Note: the PDK is modified. The flow below ran on ASAP7 with modified .lib files, in which the cells' delays, pin capacitances and power were randomly rescaled. The results are therefore not those of the original ASAP7. The other PDK files (.lef, .gds, wire RC) are unchanged.

===== src/rtl/pattern_det_prog.sv =====
// Purpose : programmable serial bit-pattern detector with overlap/non-overlap modes and saturating match count.
// Latency : the match-completing sample is accepted at edge k; DETo is high for the cycle after edge k, and Det_cnt updates at edge k.
// Backpressure: none; Din is sampled only on Din_vld, and idle cycles between samples do not affect detection.
//
// Ports:
//   CLK, nRST        clock (rising edge) and async active-low reset
//   Din, Din_vld     serial bit and its qualifier
//   Pat_ld, Pat_in   reload pattern (MSB = first bit); a sample in the same cycle is discarded
//   Ovl_en           1 = overlapping matches, 0 = restart the window after each match
//   Cnt_clr          synchronous clear of Det_cnt (wins over a coincident increment)
//   DETo             registered one-cycle match pulse
//   Det_cnt          saturating match counter
//   Armed            window holds PAT_LEN valid bits
module pattern_det_prog #(
  parameter int unsigned        PAT_LEN  = 8,
  parameter logic [PAT_LEN-1:0] PAT_INIT = 8'b01101100,
  parameter int unsigned        CNT_W    = 8
) (
  input  logic               CLK,
  input  logic               nRST,
  input  logic               Din,
  input  logic               Din_vld,
  input  logic               Pat_ld,
  input  logic [PAT_LEN-1:0] Pat_in,
  input  logic               Ovl_en,
  input  logic               Cnt_clr,
  output logic               DETo,
  output logic [CNT_W-1:0]   Det_cnt,
  output logic               Armed
);

  localparam int unsigned        FILL_W    = $clog2(PAT_LEN + 1);
  localparam logic [FILL_W-1:0]  FILL_FULL = FILL_W'(PAT_LEN);
  localparam logic [FILL_W-1:0]  FILL_ARM  = FILL_W'(PAT_LEN - 1);
  localparam logic [CNT_W-1:0]   CNT_MAX   = {CNT_W{1'b1}};

  typedef enum logic {
    ST_FILL = 1'b0,
    ST_HUNT = 1'b1
  } state_t;

  // Only the newest PAT_LEN-1 bits are kept: the oldest bit of the window
  // would shift out on the next sample before it could ever be compared,
  // so the candidate window is always history plus the incoming bit.
  logic [PAT_LEN-1:0] pat_q, pat_d;
  logic [PAT_LEN-2:0] hist_q, hist_d;
  logic [FILL_W-1:0]  fill_q, fill_d;
  state_t             state_q, state_d;
  logic               deto_q, deto_d;
  logic [CNT_W-1:0]   cnt_q, cnt_d;

  logic               accept;
  logic [PAT_LEN-1:0] win;
  logic               match;

  // A load in the same cycle as a valid sample discards the sample.
  assign accept = Din_vld & ~Pat_ld;
  assign win    = {hist_q, Din};
  // fill >= PAT_LEN-1 means this sample completes a full window.
  assign match  = accept && (fill_q >= FILL_ARM) && (win == pat_q);

  always_comb begin
    pat_d   = pat_q;
    hist_d  = hist_q;
    fill_d  = fill_q;
    state_d = state_q;
    deto_d  = 1'b0;
    cnt_d   = cnt_q;

    if (Pat_ld) begin
      pat_d   = Pat_in;
      hist_d  = '0;
      fill_d  = '0;
      state_d = ST_FILL;
    end else if (accept) begin
      hist_d = win[PAT_LEN-2:0];
      fill_d = (fill_q == FILL_FULL) ? FILL_FULL : fill_q + 1'b1;
      if (fill_d == FILL_FULL) begin
        state_d = ST_HUNT;
      end

      if (match) begin
        deto_d = 1'b1;
        if (cnt_q != CNT_MAX) begin
          cnt_d = cnt_q + 1'b1;
        end
        // Non-overlap: flush the window so no bit of this match is reused.
        if (!Ovl_en) begin
          hist_d  = '0;
          fill_d  = '0;
          state_d = ST_FILL;
        end
      end
    end

    // Clear takes priority over a coincident increment; DETo is unaffected.
    if (Cnt_clr) begin
      cnt_d = '0;
    end
  end

  always_ff @(posedge CLK or negedge nRST) begin
    if (!nRST) begin
      pat_q   <= PAT_INIT;
      hist_q  <= '0;
      fill_q  <= '0;
      state_q <= ST_FILL;
      deto_q  <= 1'b0;
      cnt_q   <= '0;
    end else begin
      pat_q   <= pat_d;
      hist_q  <= hist_d;
      fill_q  <= fill_d;
      state_q <= state_d;
      deto_q  <= deto_d;
      cnt_q   <= cnt_d;
    end
  end

  assign DETo    = deto_q;
  assign Det_cnt = cnt_q;
  assign Armed   = (state_q == ST_HUNT);

endmodule

===== config.mk =====
export PLATFORM = asap7
export DESIGN_NAME = pattern_det_prog
export DESIGN_NICKNAME = d
export VERILOG_FILES = /design/src/rtl/pattern_det_prog.sv
export SDC_FILE = /design/constraint.sdc
export NUM_CORES = 1
export LEC_CHECK = 0
export BUFFER_PORTS_ARGS = -buffer_cell BUFx2_ASAP7_75t_R
export CAP_MARGIN = 5
export CORE_MARGIN = 2
export CORE_UTILIZATION = 60
export CORNER = WC
export CTS_CLUSTER_DIAMETER = 20
export CTS_CLUSTER_SIZE = 12
export DETAILED_ROUTE_END_ITERATION = 6
export GPL_ROUTABILITY_DRIVEN = 0
export PLACE_DENSITY = 0.84
export SETUP_SLACK_MARGIN = 15.0
export SLEW_MARGIN = 40
export SYNTH_ARGS = -nofsm -noshare
export SYNTH_HDL_FRONTEND = slang
export SYNTH_SLANG_ARGS = --single-unit
export WC_NLDM_LIB_FILES = /design/modified/asap7sc7p5t_AO_RVT_SS_nldm_211120.lib /design/modified/asap7sc7p5t_INVBUF_RVT_SS_nldm_220122.lib /design/modified/asap7sc7p5t_OA_RVT_SS_nldm_211120.lib /design/modified/asap7sc7p5t_SIMPLE_RVT_SS_nldm_211120.lib /design/modified/asap7sc7p5t_SEQ_RVT_SS_nldm_220123.lib

===== constraint.sdc =====
# times in ps, capacitances in fF
create_clock -name CLK -period 1090 [get_ports CLK]
set_clock_uncertainty 20 [all_clocks]
set_input_delay 109 -clock CLK [delete_from_list [all_inputs] [get_ports CLK]]
set_output_delay 109 -clock CLK [all_outputs]
set_load 1 [all_outputs]

===== asap7_excerpts/config.mk =====
# From asap7/config.mk (excerpt)
# A value set with ?= is a default, which the design's own settings replace.
export DONT_USE_CELLS          = *x1p*_ASAP7* *xp*_ASAP7*
export DONT_USE_CELLS          += SDF* ICG*
export IO_PLACER_H             ?= M4
export IO_PLACER_V             ?= M5
export MIN_ROUTING_LAYER       ?= M2
export MIN_CLK_ROUTING_LAYER   ?= M4
export MAX_ROUTING_LAYER       ?= M7

===== asap7_excerpts/tech.lef =====
# From asap7/lef/asap7_tech_1x_201209.lef (excerpt)
LAYER M2
  TYPE ROUTING ;
  DIRECTION HORIZONTAL ;
  WIDTH 0.018 ;
  PITCH 0.045 0.036 ;
END M2
LAYER M3
  TYPE ROUTING ;
  DIRECTION VERTICAL ;
  PITCH 0.036 ;
  WIDTH 0.018 ;
END M3
LAYER M4
  TYPE ROUTING ;
  DIRECTION HORIZONTAL ;
  PITCH 0.048 ;
  WIDTH 0.024 ;
END M4
LAYER M5
  TYPE ROUTING ;
  DIRECTION VERTICAL ;
  PITCH 0.048 ;
  WIDTH 0.024 ;
END M5
LAYER M6
  TYPE ROUTING ;
  DIRECTION HORIZONTAL ;
  PITCH 0.064 ;
  WIDTH 0.032 ;
END M6
LAYER M7
  TYPE ROUTING ;
  DIRECTION VERTICAL ;
  PITCH 0.064 ;
  WIDTH 0.032 ;
  TYPE ROUTING ;
  DIRECTION VERTICAL ;
END M7
# From asap7/lef/asap7sc7p5t_28_R_1x_220121a.lef (excerpt)
SITE asap7sc7p5t
  CLASS CORE ;
  SIZE 0.054 BY 0.270 ;
END asap7sc7p5t

===== asap7_excerpts/setRC.tcl =====
# From asap7/setRC.tcl (excerpt)
# kohm/um and fF/um, for estimates until the routed wires are extracted.
set_layer_rc -layer M2 -resistance 4.62311E-02 -capacitance 1.84542E-01
set_layer_rc -layer M3 -resistance 3.63251E-02 -capacitance 1.53955E-01
set_layer_rc -layer M4 -resistance 2.03083E-02 -capacitance 1.89434E-01
set_layer_rc -layer M5 -resistance 1.93005E-02 -capacitance 1.71593E-01
set_layer_rc -layer M6 -resistance 1.18619E-02 -capacitance 1.76146E-01
set_layer_rc -layer M7 -resistance 1.25311E-02 -capacitance 1.47030E-01
set_wire_rc -signal -resistance 3.23151E-02 -capacitance 1.73323E-01
set_wire_rc -clock -resistance 5.13971E-02 -capacitance 1.44549E-01

===== asap7_excerpts/modified/cells.lib =====
/* modified .lib (not the original values) */
/* An excerpt, not the whole library; the values are the modified ones that the flow read. Cells:
   for some kinds of gate, the type with the most instances after synthesis of the first run. It
   also covers part of the worst setup path after synthesis of the first run. Some of that path's
   arcs have their delay table, with only the index points near the path's slews and loads. Where
   several tables fit an arc's edges, the slowest sets its delay; tables that set no delay on this
   path are left out. The other tables are samples, cut to their first index points. Units and
   nominal conditions, the same in each file, are given once. Everything else is left out. */
/* /design/modified/asap7sc7p5t_AO_RVT_SS_nldm_211120.lib (modified) */
library (asap7sc7p5t_AO_RVT_SS_nldm_211120) {
  delay_model : table_lookup;
  capacitive_load_unit (1,ff);
  leakage_power_unit : "1pW";
  time_unit : "1ps";
  voltage_unit : "1V";
  input_threshold_pct_fall : 50;
  input_threshold_pct_rise : 50;
  nom_voltage : 0.63;
  output_threshold_pct_fall : 50;
  output_threshold_pct_rise : 50;
  slew_lower_threshold_pct_fall : 10;
  slew_lower_threshold_pct_rise : 10;
  slew_upper_threshold_pct_fall : 90;
  slew_upper_threshold_pct_rise : 90;
  lu_table_template (delay_template_7x7_x1) {
    variable_1 : input_net_transition;
    variable_2 : total_output_net_capacitance;
  }
  cell (AO21x1_ASAP7_75t_R) {
    area : 0.08748;
    leakage_power () {
      value : 1164.77;
    }
    pin (Y) {
      direction : output;
      function : "(A1 * A2) + (B)";
      timing () {
        related_pin : "A1";
        timing_sense : positive_unate;
        timing_type : combinational;
        cell_rise (delay_template_7x7_x1) {
          index_1 ("5, 10");
          index_2 ("0.72, 1.44");
          values ( \
            "16.926, 20.5277", \
            "17.7921, 21.396" \
          );
        }
      }
    }
    pin (A1) {
      direction : input;
      capacitance : 0.483636;
    }
    pin (A2) {
      direction : input;
      capacitance : 0.496557;
    }
    pin (B) {
      direction : input;
      capacitance : 0.497393;
    }
  }
}
/* /design/modified/asap7sc7p5t_INVBUF_RVT_SS_nldm_220122.lib (modified) */
library (asap7sc7p5t_INVBUF_RVT_SS_nldm_211120) {
  lu_table_template (delay_template_7x7_x1) {
    variable_1 : input_net_transition;
    variable_2 : total_output_net_capacitance;
  }
  cell (BUFx2_ASAP7_75t_R) {
    area : 0.0729;
    leakage_power () {
      value : 942.95;
    }
    pin (Y) {
      direction : output;
      function : "A";
    }
    pin (A) {
      direction : input;
      capacitance : 0.53689;
    }
  }
  cell (BUFx3_ASAP7_75t_R) {
    area : 0.08748;
    pin (Y) {
      direction : output;
      function : "A";
      timing () {
        related_pin : "A";
        timing_sense : positive_unate;
        timing_type : combinational;
        cell_fall (delay_template_7x7_x1) {
          index_1 ("5, 10, 20, 40");
          index_2 ("1.44, 2.88");
          values ( \
            "27.5494, 31.2888", \
            "29.3395, 33.0985", \
            "33.3959, 37.1587", \
            "41.1135, 44.8477" \
          );
        }
      }
    }
    pin (A) {
      direction : input;
      capacitance : 0.622969;
    }
  }
  cell (INVx1_ASAP7_75t_R) {
    area : 0.04374;
    leakage_power () {
      value : 487.939;
    }
    pin (Y) {
      direction : output;
      function : "!A";
      timing () {
        related_pin : "A";
        timing_sense : negative_unate;
        timing_type : combinational;
        cell_rise (delay_template_7x7_x1) {
          index_1 ("5, 10, 20");
          index_2 ("0.72, 1.44");
          values ( \
            "10.1348, 14.9158", \
            "11.9396, 16.7536", \
            "15.5142, 20.4294" \
          );
        }
      }
    }
    pin (A) {
      direction : input;
      capacitance : 0.636643;
    }
  }
}
/* /design/modified/asap7sc7p5t_OA_RVT_SS_nldm_211120.lib (modified) */
library (asap7sc7p5t_OA_RVT_SS_nldm_211120) {
  lu_table_template (delay_template_7x7_x1) {
    variable_1 : input_net_transition;
    variable_2 : total_output_net_capacitance;
  }
  power_lut_template (power_template_7x7_x1) {
    variable_1 : input_transition_time;
    variable_2 : total_output_net_capacitance;
  }
  cell (OA21x2_ASAP7_75t_R) {
    area : 0.10206;
    leakage_power () {
      value : 1871.76;
    }
    pin (Y) {
      direction : output;
      function : "(A1 * B) + (A2 * B)";
      internal_power () {
        related_pin : "B";
        when : "(!A1 * A2)";
        rise_power (power_template_7x7_x1) {
          index_1 ("5, 10, 20");
          index_2 ("1.44, 2.88, 5.76");
          values ( \
            "0.163808, 0.171004, 0.177709", \
            "0.161516, 0.168459, 0.175279", \
            "0.157645, 0.163932, 0.170742" \
          );
        }
      }
    }
    pin (A1) {
      direction : input;
      capacitance : 0.559175;
    }
    pin (A2) {
      direction : input;
      capacitance : 0.591787;
    }
    pin (B) {
      direction : input;
      capacitance : 0.579453;
    }
  }
  cell (OA31x2_ASAP7_75t_R) {
    area : 0.2187;
    pin (Y) {
      direction : output;
      function : "(A1 * B1) + (A2 * B1) + (A3 * B1)";
      timing () {
        related_pin : "B1";
        timing_sense : positive_unate;
        timing_type : combinational;
        when : "(A1 * !A2 * !A3)";
        cell_fall (delay_template_7x7_x1) {
          index_1 ("40, 80");
          index_2 ("1.44, 2.88, 5.76");
          values ( \
            "44.7614, 49.941, 58.0557", \
            "56.5317, 61.7048, 69.906" \
          );
        }
      }
    }
    pin (A1) {
      direction : input;
      capacitance : 0.895054;
    }
    pin (A2) {
      direction : input;
      capacitance : 0.899696;
    }
    pin (A3) {
      direction : input;
      capacitance : 1.09446;
    }
    pin (B1) {
      direction : input;
      capacitance : 0.508112;
    }
  }
}
/* /design/modified/asap7sc7p5t_SIMPLE_RVT_SS_nldm_211120.lib (modified) */
library (asap7sc7p5t_SIMPLE_RVT_SS_nldm_211120) {
  lu_table_template (delay_template_7x7_x1) {
    variable_1 : input_net_transition;
    variable_2 : total_output_net_capacitance;
  }
  power_lut_template (power_template_7x7_x1) {
    variable_1 : input_transition_time;
    variable_2 : total_output_net_capacitance;
  }
  cell (AND3x1_ASAP7_75t_R) {
    area : 0.08748;
    leakage_power () {
      value : 1055.46;
    }
    pin (Y) {
      direction : output;
      function : "(A * B * C)";
      timing () {
        related_pin : "C";
        timing_sense : positive_unate;
        timing_type : combinational;
        cell_fall (delay_template_7x7_x1) {
          index_1 ("10, 20");
          index_2 ("0.72, 1.44, 2.88");
          values ( \
            "25.8287, 30.2238, 38.1807", \
            "29.7624, 34.151, 42.1282" \
          );
        }
      }
    }
    pin (A) {
      direction : input;
      capacitance : 0.427961;
    }
    pin (B) {
      direction : input;
      capacitance : 0.398684;
    }
    pin (C) {
      direction : input;
      capacitance : 0.398068;
    }
  }
  cell (NAND2x1_ASAP7_75t_R) {
    area : 0.08748;
    leakage_power () {
      value : 744.527;
    }
    pin (Y) {
      direction : output;
      function : "(!A) + (!B)";
      timing () {
        related_pin : "A";
        timing_sense : negative_unate;
        timing_type : combinational;
        cell_rise (delay_template_7x7_x1) {
          index_1 ("5, 10, 20");
          index_2 ("0.72, 1.44, 2.88");
          values ( \
            "13.8885, 18.2924, 26.9145", \
            "15.414, 19.8557, 28.5137", \
            "18.6964, 23.1111, 31.7693" \
          );
        }
      }
    }
    pin (A) {
      direction : input;
      capacitance : 0.693674;
    }
    pin (B) {
      direction : input;
      capacitance : 0.693333;
    }
  }
  cell (NOR2x1_ASAP7_75t_R) {
    area : 0.08748;
    leakage_power () {
      value : 554.537;
    }
    pin (Y) {
      direction : output;
      function : "(!A * !B)";
      timing () {
        related_pin : "A";
        timing_sense : negative_unate;
        timing_type : combinational;
        cell_rise (delay_template_7x7_x1) {
          index_1 ("5, 10, 20");
          index_2 ("0.72, 1.44, 2.88");
          values ( \
            "11.0163, 14.6899, 21.9569", \
            "12.3057, 16.0065, 23.3033", \
            "14.5377, 18.2662, 25.6075" \
          );
        }
      }
      internal_power () {
        related_pin : "B";
        rise_power (power_template_7x7_x1) {
          index_1 ("5, 10");
          index_2 ("0.72, 1.44");
          values ( \
            "0.291873, 0.29612", \
            "0.284047, 0.289142" \
          );
        }
      }
    }
    pin (A) {
      direction : input;
      capacitance : 1.08124;
    }
    pin (B) {
      direction : input;
      capacitance : 1.099;
    }
  }
  cell (OR4x1_ASAP7_75t_R) {
    area : 0.10206;
    leakage_power () {
      value : 413.18;
    }
    pin (Y) {
      direction : output;
      function : "(A) + (B) + (C) + (D)";
      timing () {
        related_pin : "C";
        timing_sense : positive_unate;
        timing_type : combinational;
        cell_fall (delay_template_7x7_x1) {
          index_1 ("40, 80");
          index_2 ("0.72, 1.44, 2.88");
          values ( \
            "60.2931, 66.406, 76.2132", \
            "66.5072, 72.7209, 82.5841" \
          );
        }
      }
      timing () {
        related_pin : "D";
        timing_sense : positive_unate;
        timing_type : combinational;
        cell_fall (delay_template_7x7_x1) {
          index_1 ("10, 20");
          index_2 ("1.44, 2.88");
          values ( \
            "62.2932, 72.0885", \
            "64.0422, 73.8345" \
          );
        }
      }
    }
    pin (A) {
      direction : input;
      capacitance : 0.526289;
    }
    pin (B) {
      direction : input;
      capacitance : 0.484386;
    }
    pin (C) {
      direction : input;
      capacitance : 0.48056;
    }
    pin (D) {
      direction : input;
      capacitance : 0.498699;
    }
  }
  cell (OR5x1_ASAP7_75t_R) {
    area : 0.11664;
    pin (Y) {
      direction : output;
      function : "(A) + (B) + (C) + (D) + (E)";
      timing () {
        related_pin : "D";
        timing_sense : positive_unate;
        timing_type : combinational;
        cell_fall (delay_template_7x7_x1) {
          index_1 ("20, 40, 80");
          index_2 ("1.44, 2.88, 5.76, 11.52");
          values ( \
            "77.3154, 88.1691, 105.686, 135.697", \
            "80.5028, 91.3491, 108.878, 138.859", \
            "86.0093, 96.8223, 114.337, 144.374" \
          );
        }
      }
    }
    pin (A) {
      direction : input;
      capacitance : 0.458905;
    }
    pin (B) {
      direction : input;
      capacitance : 0.413002;
    }
    pin (C) {
      direction : input;
      capacitance : 0.411534;
    }
    pin (D) {
      direction : input;
      capacitance : 0.41275;
    }
    pin (E) {
      direction : input;
      capacitance : 0.448086;
    }
  }
  cell (TIEHIx1_ASAP7_75t_R) {
    area : 0.04374;
    leakage_power () {
      value : 0.722253;
    }
    pin (H) {
      direction : output;
      function : "1";
    }
  }
  cell (XOR2x2_ASAP7_75t_R) {
    area : 0.16038;
    leakage_power () {
      value : 2468.65;
    }
    pin (Y) {
      direction : output;
      function : "(A * !B) + (!A * B)";
      timing () {
        related_pin : "A";
        timing_sense : positive_unate;
        timing_type : combinational;
        when : "!B";
        cell_rise (delay_template_7x7_x1) {
          index_1 ("5, 10, 20");
          index_2 ("1.44, 2.88, 5.76");
          values ( \
            "21.0578, 24.95, 31.6562", \
            "21.9863, 25.8702, 32.5717", \
            "23.5858, 27.4696, 34.1603" \
          );
        }
      }
    }
    pin (A) {
      direction : input;
      capacitance : 0.694749;
    }
    pin (B) {
      direction : input;
      capacitance : 0.738948;
    }
  }
}
/* /design/modified/asap7sc7p5t_SEQ_RVT_SS_nldm_220123.lib (modified) */
library (asap7sc7p5t_SEQ_RVT_SS_nldm_220123) {
  lu_table_template (delay_template_7x7) {
    variable_1 : input_net_transition;
    variable_2 : total_output_net_capacitance;
  }
  power_lut_template (passive_power_template_7x1) {
    variable_1 : input_transition_time;
  }
  cell (DFFASRHQNx1_ASAP7_75t_R) {
    area : 0.37908;
    leakage_power () {
      value : 3403.73;
    }
    pin (QN) {
      direction : output;
      function : "IQN";
      timing () {
        related_pin : "CLK";
        timing_sense : non_unate;
        timing_type : rising_edge;
        cell_fall (delay_template_7x7) {
          index_1 ("5, 10");
          index_2 ("2.88, 5.76");
          values ( \
            "103.894, 124.444", \
            "105.75, 126.286" \
          );
        }
      }
    }
    pin (CLK) {
      direction : input;
      capacitance : 0.347186;
      internal_power () {
        when : "(!D * !RESETN * !SETN * !QN)";
        rise_power (passive_power_template_7x1) {
          index_1 ("5, 10, 20");
          values ( \
            "0.227127, 0.225445, 0.22278" \
          );
        }
      }
    }
    pin (D) {
      direction : input;
      capacitance : 0.422249;
    }
    pin (RESETN) {
      direction : input;
      capacitance : 0.56322;
    }
    pin (SETN) {
      direction : input;
      capacitance : 0.821128;
    }
    ff (IQN,IQNN) {
      clear : "!SETN";
      clocked_on : "CLK";
      next_state : "!D";
      preset : "!RESETN";
    }
  }
}

(results with the modified .lib)
## Word level (Yosys, flattened, before mapping)

Index checks and enable logic that the tools add are counted.

- Register bits: 29
- Logic and storage cells: 45
- Bits of input ports: 15

- Add/sub/neg operators: 2
- Magnitude comparators: 1
- Reductions and logical operators: 7
- Bitwise gates (word level): 2
- Mux-type cells: 22
- Equal/unequal tests: 5

Operators by type and width:

| kind | count |
|---|---|
| $mux 8 | 5 |
| $mux 7 | 4 |
| $mux 4 | 5 |
| $add 8x1->8 const B | 1 |
| $eq 4x4->1 const B | 2 |
| $eq 8x8->1 | 1 |
| $mux 1 | 8 |
| $ne 8x8->1 const B | 1 |
| $reduce_bool 2->1 | 4 |
| $add 4x1->4 const B | 1 |
| $ge 4x3->1 const B | 1 |
| $reduce_and 4->1 | 1 |
| $logic_and 1x1->1 | 2 |
| $ne 2x1->1 const B | 1 |
| $and 1x1->1 | 1 |
| $not 1->1 | 1 |

## Longest topological paths before layout

Gate-level depths: netlist of the first run.

- Word-level depth: 8
- Depth in mapped cells: 7

## Worst setup path after synthesis of the first run

Ideal clock, no wire load.

- Path kind: register to register
- Start point: register fill_q[3]
- End point: register cnt_q[4], in the netlist Det_cnt[4]
- Path slack: 623.9 ps
- Setup time: 11.1 ps
- Period minus slack after synthesis: 466.1 ps
- Data arrival time: 435.0 ps
- Required time: 1058.9 ps
- Cell stages (with the launch flop): 7
- Path through: DFFASRHQNx1 OA31x2 OR4x1 OR5x1 OR4x1 AND3x1 BUFx3

- Word-level cells in the longest chain between the ends: 5

RTL lines:

| what | RTL line | source |
|---|---|---|
| start: declaration | 47 | `logic [FILL_W-1:0] fill_q, fill_d;` |
| start signal: assignment | 113 | `fill_q <= fill_d;` |
| $ge 4x3->1 | 60 | `assign match = accept && (fill_q >= FILL_ARM) && (win == pat_q);` |
| $logic_and 1x1->1 (2 in series) | 60 |  |
| $reduce_bool 2->1 (no line) | -- |  |
| $reduce_and 4->1 (no line) | -- |  |
| end signal: assignment | 116 | `cnt_q <= cnt_d;` |
| end: declaration | 50 | `logic [CNT_W-1:0] cnt_q, cnt_d;` |

Every way passes these cells.
A chain may end at the register's enable or synchronous reset.

## Final worst setup path of the first run

Same ends and word-level chain as after synthesis.

## The excerpt's cells in the synthesized netlist of the first run

Cells by type:

| library cell | count | area of all instances (µm²) |
|---|---|---|
| DFFASRHQNx1 | 29 | 10.993 |
| NOR2x1 | 24 | 2.100 |
| INVx1 | 23 | 1.006 |
| OA21x2 | 15 | 1.531 |
| AND3x1 | 15 | 1.312 |
| OR4x1 | 8 | 0.816 |
| AO21x1 | 8 | 0.700 |
| XOR2x2 | 7 | 1.123 |
| BUFx2 | 6 | 0.437 |
| BUFx3 | 5 | 0.437 |
| OR5x1 | 3 | 0.350 |
| OA31x2 | 1 | 0.219 |
| NAND2x1 | 1 | 0.087 |
| TIEHIx1 | 1 | 0.044 |
| other types (8) | 23 | 2.449 |
| total | 169 | 23.605 |

## Cell delays on the worst setup path before layout of the first run

Ideal clock, no wire load.

- Path kind: register to register
- Launch clock arrival: 0.0 ps

Arcs:

| library cell | pins | edges | slew at the input (ps) | load (fF) | arc delay (ps) |
|---|---|---|---|---|---|
| DFFASRHQNx1 | CLK -> QN | rise -> fall | 0.0 | 3.96 | 109.8 |
| OA31x2 | B1 -> Y | fall -> fall | 70.2 | 0.98 | 52.0 |
| OR4x1 | D -> Y | fall -> fall | 16.3 | 1.81 | 65.9 |
| OR5x1 | D -> Y | fall -> fall | 32.7 | 3.10 | 91.5 |
| OR4x1 | C -> Y | fall -> fall | 49.7 | 0.39 | 59.0 |
| AND3x1 | C -> Y | fall -> fall | 19.3 | 0.62 | 28.9 |
| BUFx3 | A -> Y | fall -> fall | 12.9 | 0.42 | 27.8 |

- Data arrival time: 435.0 ps
- Required time: 1058.9 ps
- Path slack: 623.9 ps

(results with the modified .lib)
==> results of run 1 <==
[area by class of cell]
class	count	area share [%]
flip-flops and latches	29	39.35
inverters	23	3.601
multi-input cells	105	38.26
tie cells	29	4.541
well taps	44	4.593
repair buffers	27	7.568
clock buffers	8	2.088
[sequential cells by signal, summed over array words and instances (netlist names)]
signal,count
Det_cnt,8
hist_q,7
pat_q,8
Armed,1
DETo,1
fill_q,4
[per-layer routing]
layer  track usage [%]  up-vias  wire length [um]
M5               1.565        0                12
M7                   0        -                 0
M6                   0        0                 0
M2               10.15      891               150
M3               9.344      112               202
M4               2.080       17                43
M1                   -      630                 -
[how the worst max path moves through the flow]
stage,endpoint,cells past startpoint
2_1_floorplan,Det_cnt[4]$_DFFE_PN0P_,6
3_3_place_gp,Det_cnt[4]$_DFFE_PN0P_,6
3_5_place_dp,Det_cnt[4]$_DFFE_PN0P_,6
4_1_cts,Det_cnt[4]$_DFFE_PN0P_,5
5_1_grt,Det_cnt[4]$_DFFE_PN0P_,5
6_report,Det_cnt[4]$_DFFE_PN0P_,5
[through the flow]
step                      cell area (um^2)  utilization (%)  power [mW]  hold slack [ps]  worst slack, ps
after detailed placement             26.99            73.16     0.02581            70.27            559.3
after floorplan                      24.83                -     0.02431            46.16            623.9
final                                27.94            75.73     0.03982            10.11            622.0
after global placement               26.99            73.16     0.02567            69.33            569.4
after CTS                            27.57            74.74     0.03952            9.558            624.6
after global routing                 27.94            75.73     0.04114            5.931            611.4
[critical path: stages (launching register included)]
cell and delay [ps]:
DFFASRHQNx1 130, OA31x2 57, OR4x1 69, OR5x1 96
OR4x1 63, AND3x1 29
[placed cells by master, fill, tap and decap left out, drive strengths merged]
cell / Yosys / final
AND2: 2 / 2
AND3: 15 / 15
AND4: 2 / 2
AO21: 8 / 8
AOI21: 2 / 2
BUF: 11 / 35
DFFASRHQN: 29 / 29
INV: 23 / 23
NAND2: 1 / 1
NOR2: 24 / 24
OA21: 15 / 15
OA211: 2 / 2
OA31: 1 / 1
OAI21: 5 / 5
OR2: 2 / 2
OR3: 6 / 6
OR4: 8 / 8
OR5: 3 / 3
TIEHI: 1 / 29
XNOR2: 2 / 2
XOR2: 7 / 7
[power by group]
group,internal (mW),switching (mW)
clock,0.00689,0.00723
sequential,0.0175,0.00104
combinational,0.00389,0.00312
[cells by family (layout without fill, tap and decap cells)]
logic type                after synthesis  count (layout)  share of synthesized area (%)
other                                   1              29                         0.1853
xor gates and xnor gates                9               9                          6.115
AOI/OAI and AO/OA                      33              33                          14.82
and+or+nand+nor                        63              63                          24.34
DFF                                    29              29                          46.57
buffers and inverters                  34              58                          7.968
==> results.toml, run 1 <==
[run_status]
status = "finished clean"

[yosys]
ys_top_cells_by_count = "DFFASRHQNx1, NOR2x1, INVx1, AND3x1, OA21x2"
synth_cell_types = 22
synthCells = 169
seq_area_frac_synth_pct = 46.57
yosys.area.top_type = "DFFASRHQNx1"
synth_ff_type = "DFFASRHQNx1"
yosys.area.top_type_share_pct = 46.57
yosysWarnings = 1
syn-cell-area_um2 = 23.61
async_flop_share_pct = 100.0
synth.top_cells.by_area = "DFFASRHQNx1, NOR2x1, OA21x2, AND3x1, XOR2x2"
synth_most_common_cell = "DFFASRHQNx1"
postSynthAreaPerCell_um2 = 0.1397
ys_seq_elements = 29

[final_layout]
fin_nets = 235
instances_no_fill = 265
area_growth_syn_to_layout_pct = 18.34
n_antenna_cell = 0
multi_input_area_um2 = 10.69
register_area_um2 = 10.99
drive_above_1_share_pct = 29.86
fillCellCount = 196

[sta]
finalCritPeriodShare_pct = 42.94
tightest_slew_ps = 178.7
max_freq_ghz = 2.137
finalHoldViolations = 0
finalMaxSlewViolations = 0
period_needed_ps = 468.0
finalSetupTns_ps = 0
rsz0062_at_grt = "false"
slew_headroom_pct = 44.14
setup_violations = 0

[global_route]
grt_pass1_wl_um = 676
grt_max_degree = 30
grt.overflow.total = 0
grt_pass1_vias = 1484
grt_usage_pct = 4.746

[floorplanning]
core_area_um2 = 36.89
die_x_um = 10.27
design.die.area_um2 = 105.5
die_h_um = 10.27
rows = 22
ioPinCount = 25
initial_core_util_pct = 63.99

[placed_design]
numPortBuffers = 24
hpwl_um = 310.9
dp_cells = 254

[critical_path]
worst-setup-path-type = "register to register"
critPathLaunch = "fill_q[3]$_DFFE_PN0P_"
r2r_slack_ps = 622
r2r_end = "Det_cnt[4]$_DFFE_PN0P_"
cp.required_ps = 1146
worstPathMaxFanout = 6
endpoint_kind = "register"
worst_setup_path_start_kind = "register"
r2r-start = "fill_q[3]$_DFFE_PN0P_"
crit_arrival_ps = 524
reg2regPathDepth = 5

[clock_network]
tritoncts = "done"
cts.repair.resized = 0
cts_setup_buffers = 0
clk-insertion-delay-late_ps = 81
cts_made_buffers = 5
cts.sinks = 29
cts_max_level = 2
path_clk_slew_ps = 43
postCtsHoldBufs = 0
cts_max_path_buffers = 2
clock-root-buffer = "BUFx2"

[route]
vias = 1650
ant_nets = 0
drc = 0
wl_per_cell_um = 1.543
drtIter0Drc = 35
dr.pass1.iters = 3
wl_um = 409
viasPerCell = 6.226

[run]
drv_cap = 0

[worst_hold_path]
hold_path_class = "primary input to register"
min_to = "Det_cnt[7]$_DFFE_PN0P_"
hold-path-cell-count = 2
worstHoldStart = "Cnt_clr"

[power_and_ir_drop]
p_leak_nw = 187.1
ir_drop_mv = 0.5734
p_per_area_nw_per_um2 = 1425
Note: power is estimated with default switching activity, not from simulation.
==> run 2: changes to the inputs <==
--- a/config.mk
+++ b/config.mk
@@ -8,13 +8,13 @@
 export BUFFER_PORTS_ARGS = -buffer_cell BUFx2_ASAP7_75t_R
 export CAP_MARGIN = 5
 export CORE_MARGIN = 2
-export CORE_UTILIZATION = 60
+export CORE_UTILIZATION = 57
 export CORNER = WC
 export CTS_CLUSTER_DIAMETER = 20
 export CTS_CLUSTER_SIZE = 12
 export DETAILED_ROUTE_END_ITERATION = 6
 export GPL_ROUTABILITY_DRIVEN = 0
-export PLACE_DENSITY = 0.84
+export PLACE_DENSITY = 0.8
 export SETUP_SLACK_MARGIN = 15.0
 export SLEW_MARGIN = 40
 export SYNTH_ARGS = -nofsm -noshare
==> constraint.sdc (replaced) <==
# times in ps, capacitances in fF
create_clock -name CLK -period 480 [get_ports CLK]
set_clock_uncertainty 20 [all_clocks]
set_input_delay 48 -clock CLK [delete_from_list [all_inputs] [get_ports CLK]]
set_output_delay 48 -clock CLK [all_outputs]
set_load 1 [all_outputs]
(results with the modified .lib)
==> run 2 against run 1 <==
Compared with the run above: die area grew 3.2%; design area grew 7.2%; critical path depth is the same; utilization shrank 0.086 points; non-clock buffer count grew 28; worst setup slack lost 570 ps; largest cell class unchanged.
==> results.toml, run 2 (synthesized netlist as in run 1, its figures left out) <==
[clock_network]
cts.sinks = 29
path_clk_slew_ps = 37
cts_max_path_buffers = 2
cts_made_buffers = 5
cts_max_level = 2
clock-root-buffer = "BUFx2"
clk-insertion-delay-late_ps = 80
tritoncts = "done"

[run]
drv_cap = 0

[final_layout]
final_cell_mix = "BUFx2, DFFASRHQNx1, TIEHIx1, INVx1, NOR2x1"
final_core_util_pct = 75.64
n_antenna_cell = 0
drive_above_1_share_pct = 37.10
final_common_cell = "BUFx2"
area_growth_syn_to_layout_pct = 26.81
fin_nets = 263

[global_route]
grt_pass1_vias = 1650
grt.overflow.total = 0
grt_max_degree = 30
grt_pass1_wl_um = 763
grt_usage_pct = 5.341

[worst_hold_path]
hold_path_class = "primary input to register"
worstHoldStart = "Cnt_clr"
min_to = "Det_cnt[7]$_DFFE_PN0P_"
hold-path-cell-count = 4

[route]
viasPerCell = 5.966
drc = 0
drtIter0Drc = 56
wl_um = 471
vias = 1754
ant_nets = 0
wl_per_cell_um = 1.602
dr.pass1.iters = 3

[run_status]
status = "finished clean"

[sta]
finalHoldViolations = 0
slew_headroom_pct = 46.05
setup_violations = 0
max_freq_ghz = 2.341
finalCritPeriodShare_pct = 88.98
finalSetupTns_ps = 0
finalMaxSlewViolations = 0
rsz0062_at_grt = "false"
period_needed_ps = 427.1
tightest_slew_ps = 172.6

[critical_path]
reg2regPathDepth = 5
r2r_slack_ps = 53
crit_arrival_ps = 457
critPathLaunch = "hist_q[5]$_DFFE_PN0P_"
worstPathMaxFanout = 8
worst-setup-path-type = "register to register"
cp.required_ps = 510
worst_setup_path_start_kind = "register"
r2r_end = "Det_cnt[7]$_DFFE_PN0P_"
r2r-start = "hist_q[5]$_DFFE_PN0P_"
endpoint_kind = "register"

[floorplanning]
ioPinCount = 25
core_area_um2 = 39.57
die_x_um = 10.44
die_h_um = 10.44
design.die.area_um2 = 108.9
rows = 23
initial_core_util_pct = 59.65

[placed_design]
numPortBuffers = 24
hpwl_um = 351.4

[power_and_ir_drop]
p_leak_nw = 200.7
p_per_area_nw_per_um2 = 2976
ir_drop_mv = 1.065
[run 2: cell types whose count changed in the layout (fill, tap and decap cells not counted)]
| cell | previous run | this run |
|---|---|---|
| BUFx2 | 33 | 59 |
| INVx1 | 23 | 24 |
[run 2: timing repair]
action | in CTS | in global routing
hold buffers | 20 | 2
endpoints found under the hold margin | 40 | 10
resized for setup | 0 | 0
setup buffers | 0 | 0
[run 2: cell type report]
class	count	area [um^2]
Fill cell	206	9.637
Multi-Input combinational cell	105	10.69
Sequential cell	29	10.99
Clock buffer	6	0.4374
Tie cell	29	1.268
Inverter	23	1.006
Clock inverter	1	0.04374
Tap cell	46	1.341
Timing Repair Buffer	55	4.155
[run 2: through the flow]
step           power [mW]  instances  worst slack (ps)  hold WS (ps)  instance area, um^2
2_1_floorplan     0.05499        197             13.92        -14.84                24.83
3_3_place_gp      0.05890        263             67.03         42.95                27.56
3_5_place_dp      0.05915        263             59.20         45.64                27.56
4_1_cts           0.08819        290             55.74         1.133                29.50
5_1_grt           0.09273        294             44.77        0.4366                29.93
6_report          0.08908        294             52.88         7.908                29.93
[run 2: how the worst max path moves through the flow]
stage                                  end  slack [ps]  cells after the start
global route        Det_cnt[5]$_DFFE_PN0P_          45                      5
CTS                 Det_cnt[7]$_DFFE_PN0P_          56                      5
global placement    Det_cnt[4]$_DFFE_PN0P_          67                      5
floorplan           Det_cnt[4]$_DFFE_PN0P_          14                      6
finish              Det_cnt[7]$_DFFE_PN0P_          53                      5
detailed placement  Det_cnt[7]$_DFFE_PN0P_          59                      5
[run 2: worst max-delay path: stages (launching register included)]
cell         delay, ps
DFFASRHQNx1        112
XOR2x2              34
OR4x1               71
OR3x1               86
OR3x1               60
AOI21x1             15
[run 2: routing by layer]
layer	GRT usage, %	routed length [um]	up-vias
M1	-	-	685
M2	10.37	167	967
M3	11.43	253	86
M4	2.201	32	16
M5	1.887	17	0
M6	0	0	0
M7	0	0	-
[run 2: report_power, final]
group	leakage (nW)	internal (mW)	switching, mW
sequential	48.8	0.0397	0.00179
clock	3.07	0.0121	0.0152
combinational	149	0.0114	0.00860
total	201	0.0633	0.0256
==> run 3: changes to the inputs <==
--- a/config.mk
+++ b/config.mk
@@ -8,13 +8,14 @@
 export BUFFER_PORTS_ARGS = -buffer_cell BUFx2_ASAP7_75t_R
 export CAP_MARGIN = 5
 export CORE_MARGIN = 2
-export CORE_UTILIZATION = 57
+export CORE_UTILIZATION = 59
 export CORNER = WC
+export CTS_BUF_LIST = BUFx8_ASAP7_75t_R
 export CTS_CLUSTER_DIAMETER = 20
 export CTS_CLUSTER_SIZE = 12
 export DETAILED_ROUTE_END_ITERATION = 6
 export GPL_ROUTABILITY_DRIVEN = 0
-export PLACE_DENSITY = 0.8
+export PLACE_DENSITY = 0.83
 export SETUP_SLACK_MARGIN = 15.0
 export SLEW_MARGIN = 40
 export SYNTH_ARGS = -nofsm -noshare
(results with the modified .lib)
==> run 3 against run 2 <==
Compared with the run above: the run now ends with hold timing unresolved; largest power group is now the clock network; largest cell class unchanged; register-to-register slack gained 2 ps; global-route usage grew 0.11 points; first-iteration DRC count grew 48%; worst hold slack lost 10 ps; fmax grew 0.55%.
==> results.toml, run 3 (synthesized netlist as in run 1, its figures left out) <==
[run_status]
status = "finished, violations left"
failed_checks = "hold timing"

[route]
drc = 0
dr.pass1.iters = 3
wl_um = 465
viasPerCell = 6.088
drtIter0Drc = 83
wl_per_cell_um = 1.643
vias = 1723
ant_nets = 0

[clock_network]
path_clk_slew_ps = 20
cts_max_path_buffers = 2
clock-root-buffer = "BUFx8"
clk-insertion-delay-late_ps = 73
cts_made_buffers = 5
tritoncts = "done"
cts.sinks = 29
cts_max_level = 2

[global_route]
grt_pass1_vias = 1670
grt_pass1_wl_um = 766
grt.overflow.total = 0
grt_max_degree = 30
grt_usage_pct = 5.448

[floorplanning]
die_h_um = 10.33
initial_core_util_pct = 63.44
die_x_um = 10.33
design.die.area_um2 = 106.6
rows = 22
ioPinCount = 25
core_area_um2 = 37.21

[critical_path]
cp.required_ps = 527
path_buf_inv = 0
worst_setup_path_start_kind = "register"
endpoint_kind = "register"
worst-setup-path-type = "register to register"
r2r-start = "hist_q[5]$_DFFE_PN0P_"
cp_top_family = "simple AND/OR/NAND/NOR gates"
worstPathMaxFanout = 5
crit_arrival_ps = 472
crit_top_cell = "OR4x1"
reg2regPathDepth = 5
crit_chain = "XOR2x2 > OR4x1 > OR5x1 > OR4x1 > AND3x1"
r2r_slack_ps = 55
r2r_end = "Det_cnt[4]$_DFFE_PN0P_"
cpPeakStageDelay_ps = 107
crit_slowest_cell = "DFFASRHQNx1"

[placed_design]
numPortBuffers = 24
hpwl_um = 355.9
dp_cells = 261
dp_slack_ps = 61.20

[sta]
finalCritPeriodShare_pct = 88.50
tightest_slew_ps = 172.5
rsz0062_at_grt = "false"
finalHoldViolations = 17
finalSetupTns_ps = 0
worst_slack_ps = 55.21
holdWs_ps = -2.590
finalMaxSlewViolations = 0
setup_violations = 0
period_needed_ps = 424.8
max_freq_ghz = 2.354
slew_headroom_pct = 46.10

[run]
drv_cap = 0

[worst_hold_path]
hold_path_class = "primary input to asynchronous set/reset pin"

[power_and_ir_drop]
ir_drop_mv = 1.670
p_per_area_nw_per_um2 = 3806
fin_total_pwr_uw = 112.5
p_leak_nw = 200.6

[final_layout]
n_antenna_cell = 0
fin_nets = 253
final_cell_mix = "BUFx2, DFFASRHQNx1, TIEHIx1, INVx1, NOR2x1"
area_growth_syn_to_layout_pct = 25.20
drive_above_1_share_pct = 34.31
instances_no_fill = 283
final_core_util_pct = 79.43
final_common_cell = "BUFx2"
run 3: worst max path at each step:
stage | endpoint | cells past startpoint | slack [ps] | start
finish | Det_cnt[4]$_DFFE_PN0P_ | 5 | 55 | hist_q[5]$_DFFE_PN0P_
floorplan | Det_cnt[4]$_DFFE_PN0P_ | 6 | 14 | fill_q[3]$_DFFE_PN0P_
detailed placement | Det_cnt[5]$_DFFE_PN0P_ | 5 | 61 | hist_q[5]$_DFFE_PN0P_
global route | Det_cnt[5]$_DFFE_PN0P_ | 5 | 48 | hist_q[5]$_DFFE_PN0P_
CTS | Det_cnt[4]$_DFFE_PN0P_ | 5 | 58 | hist_q[4]$_DFFE_PN0P_
global placement | Det_cnt[4]$_DFFE_PN0P_ | 5 | 67 | hist_q[5]$_DFFE_PN0P_
run 3: repair_timing:
item | in CTS | in global routing
gates resized for setup | 0 | 0
setup buffers | 0 | 0
hold endpoints to repair | 34 | 1
hold buffers | 13 | 1
run 3: metal layers:
metal	global-route usage, %	routed length [um]	vias to the layer above
M5	1.756	17	0
M2	10.36	152	935
M7	0	0	-
M1	-	-	666
M6	0	0	0
M4	2.043	36	18
M3	12.07	258	104
run 3: cell type report:
type | count | area, um^2
Sequential cell | 29 | 10.99
Multi-Input combinational cell | 105 | 10.69
Fill cell | 184 | 7.655
Timing Repair Buffer | 45 | 3.295
Tap cell | 44 | 1.283
Tie cell | 29 | 1.268
Inverter | 23 | 1.006
Clock buffer | 5 | 0.8748
Clock inverter | 3 | 0.1458
run 3: per-stage QoR:
stage | instance area, um^2 | hold WS [ps]
floorplan | 24.83 | -14.84
global placement | 27.50 | 43.03
detailed placement | 27.50 | 43.15
CTS | 29.47 | 0.02867
global route | 29.55 | 1.351
finish | 29.55 | -2.590
run 3: where the power goes:
part | leakage (nW) | internal, mW | total [mW] | switching (mW)
Sequential | 48.8 | 0.0400 | 0.0419 | 0.00187
Combinational | 143 | 0.0103 | 0.0188 | 0.00839
Clock | 9.23 | 0.0342 | 0.0517 | 0.0175
run 3: worst reg2reg max path, stage by stage, from the launching register on:
cell         delay [ps]
DFFASRHQNx1         107
XOR2x2               35
OR4x1                71
OR5x1                95
OR4x1                62
AND3x1               29
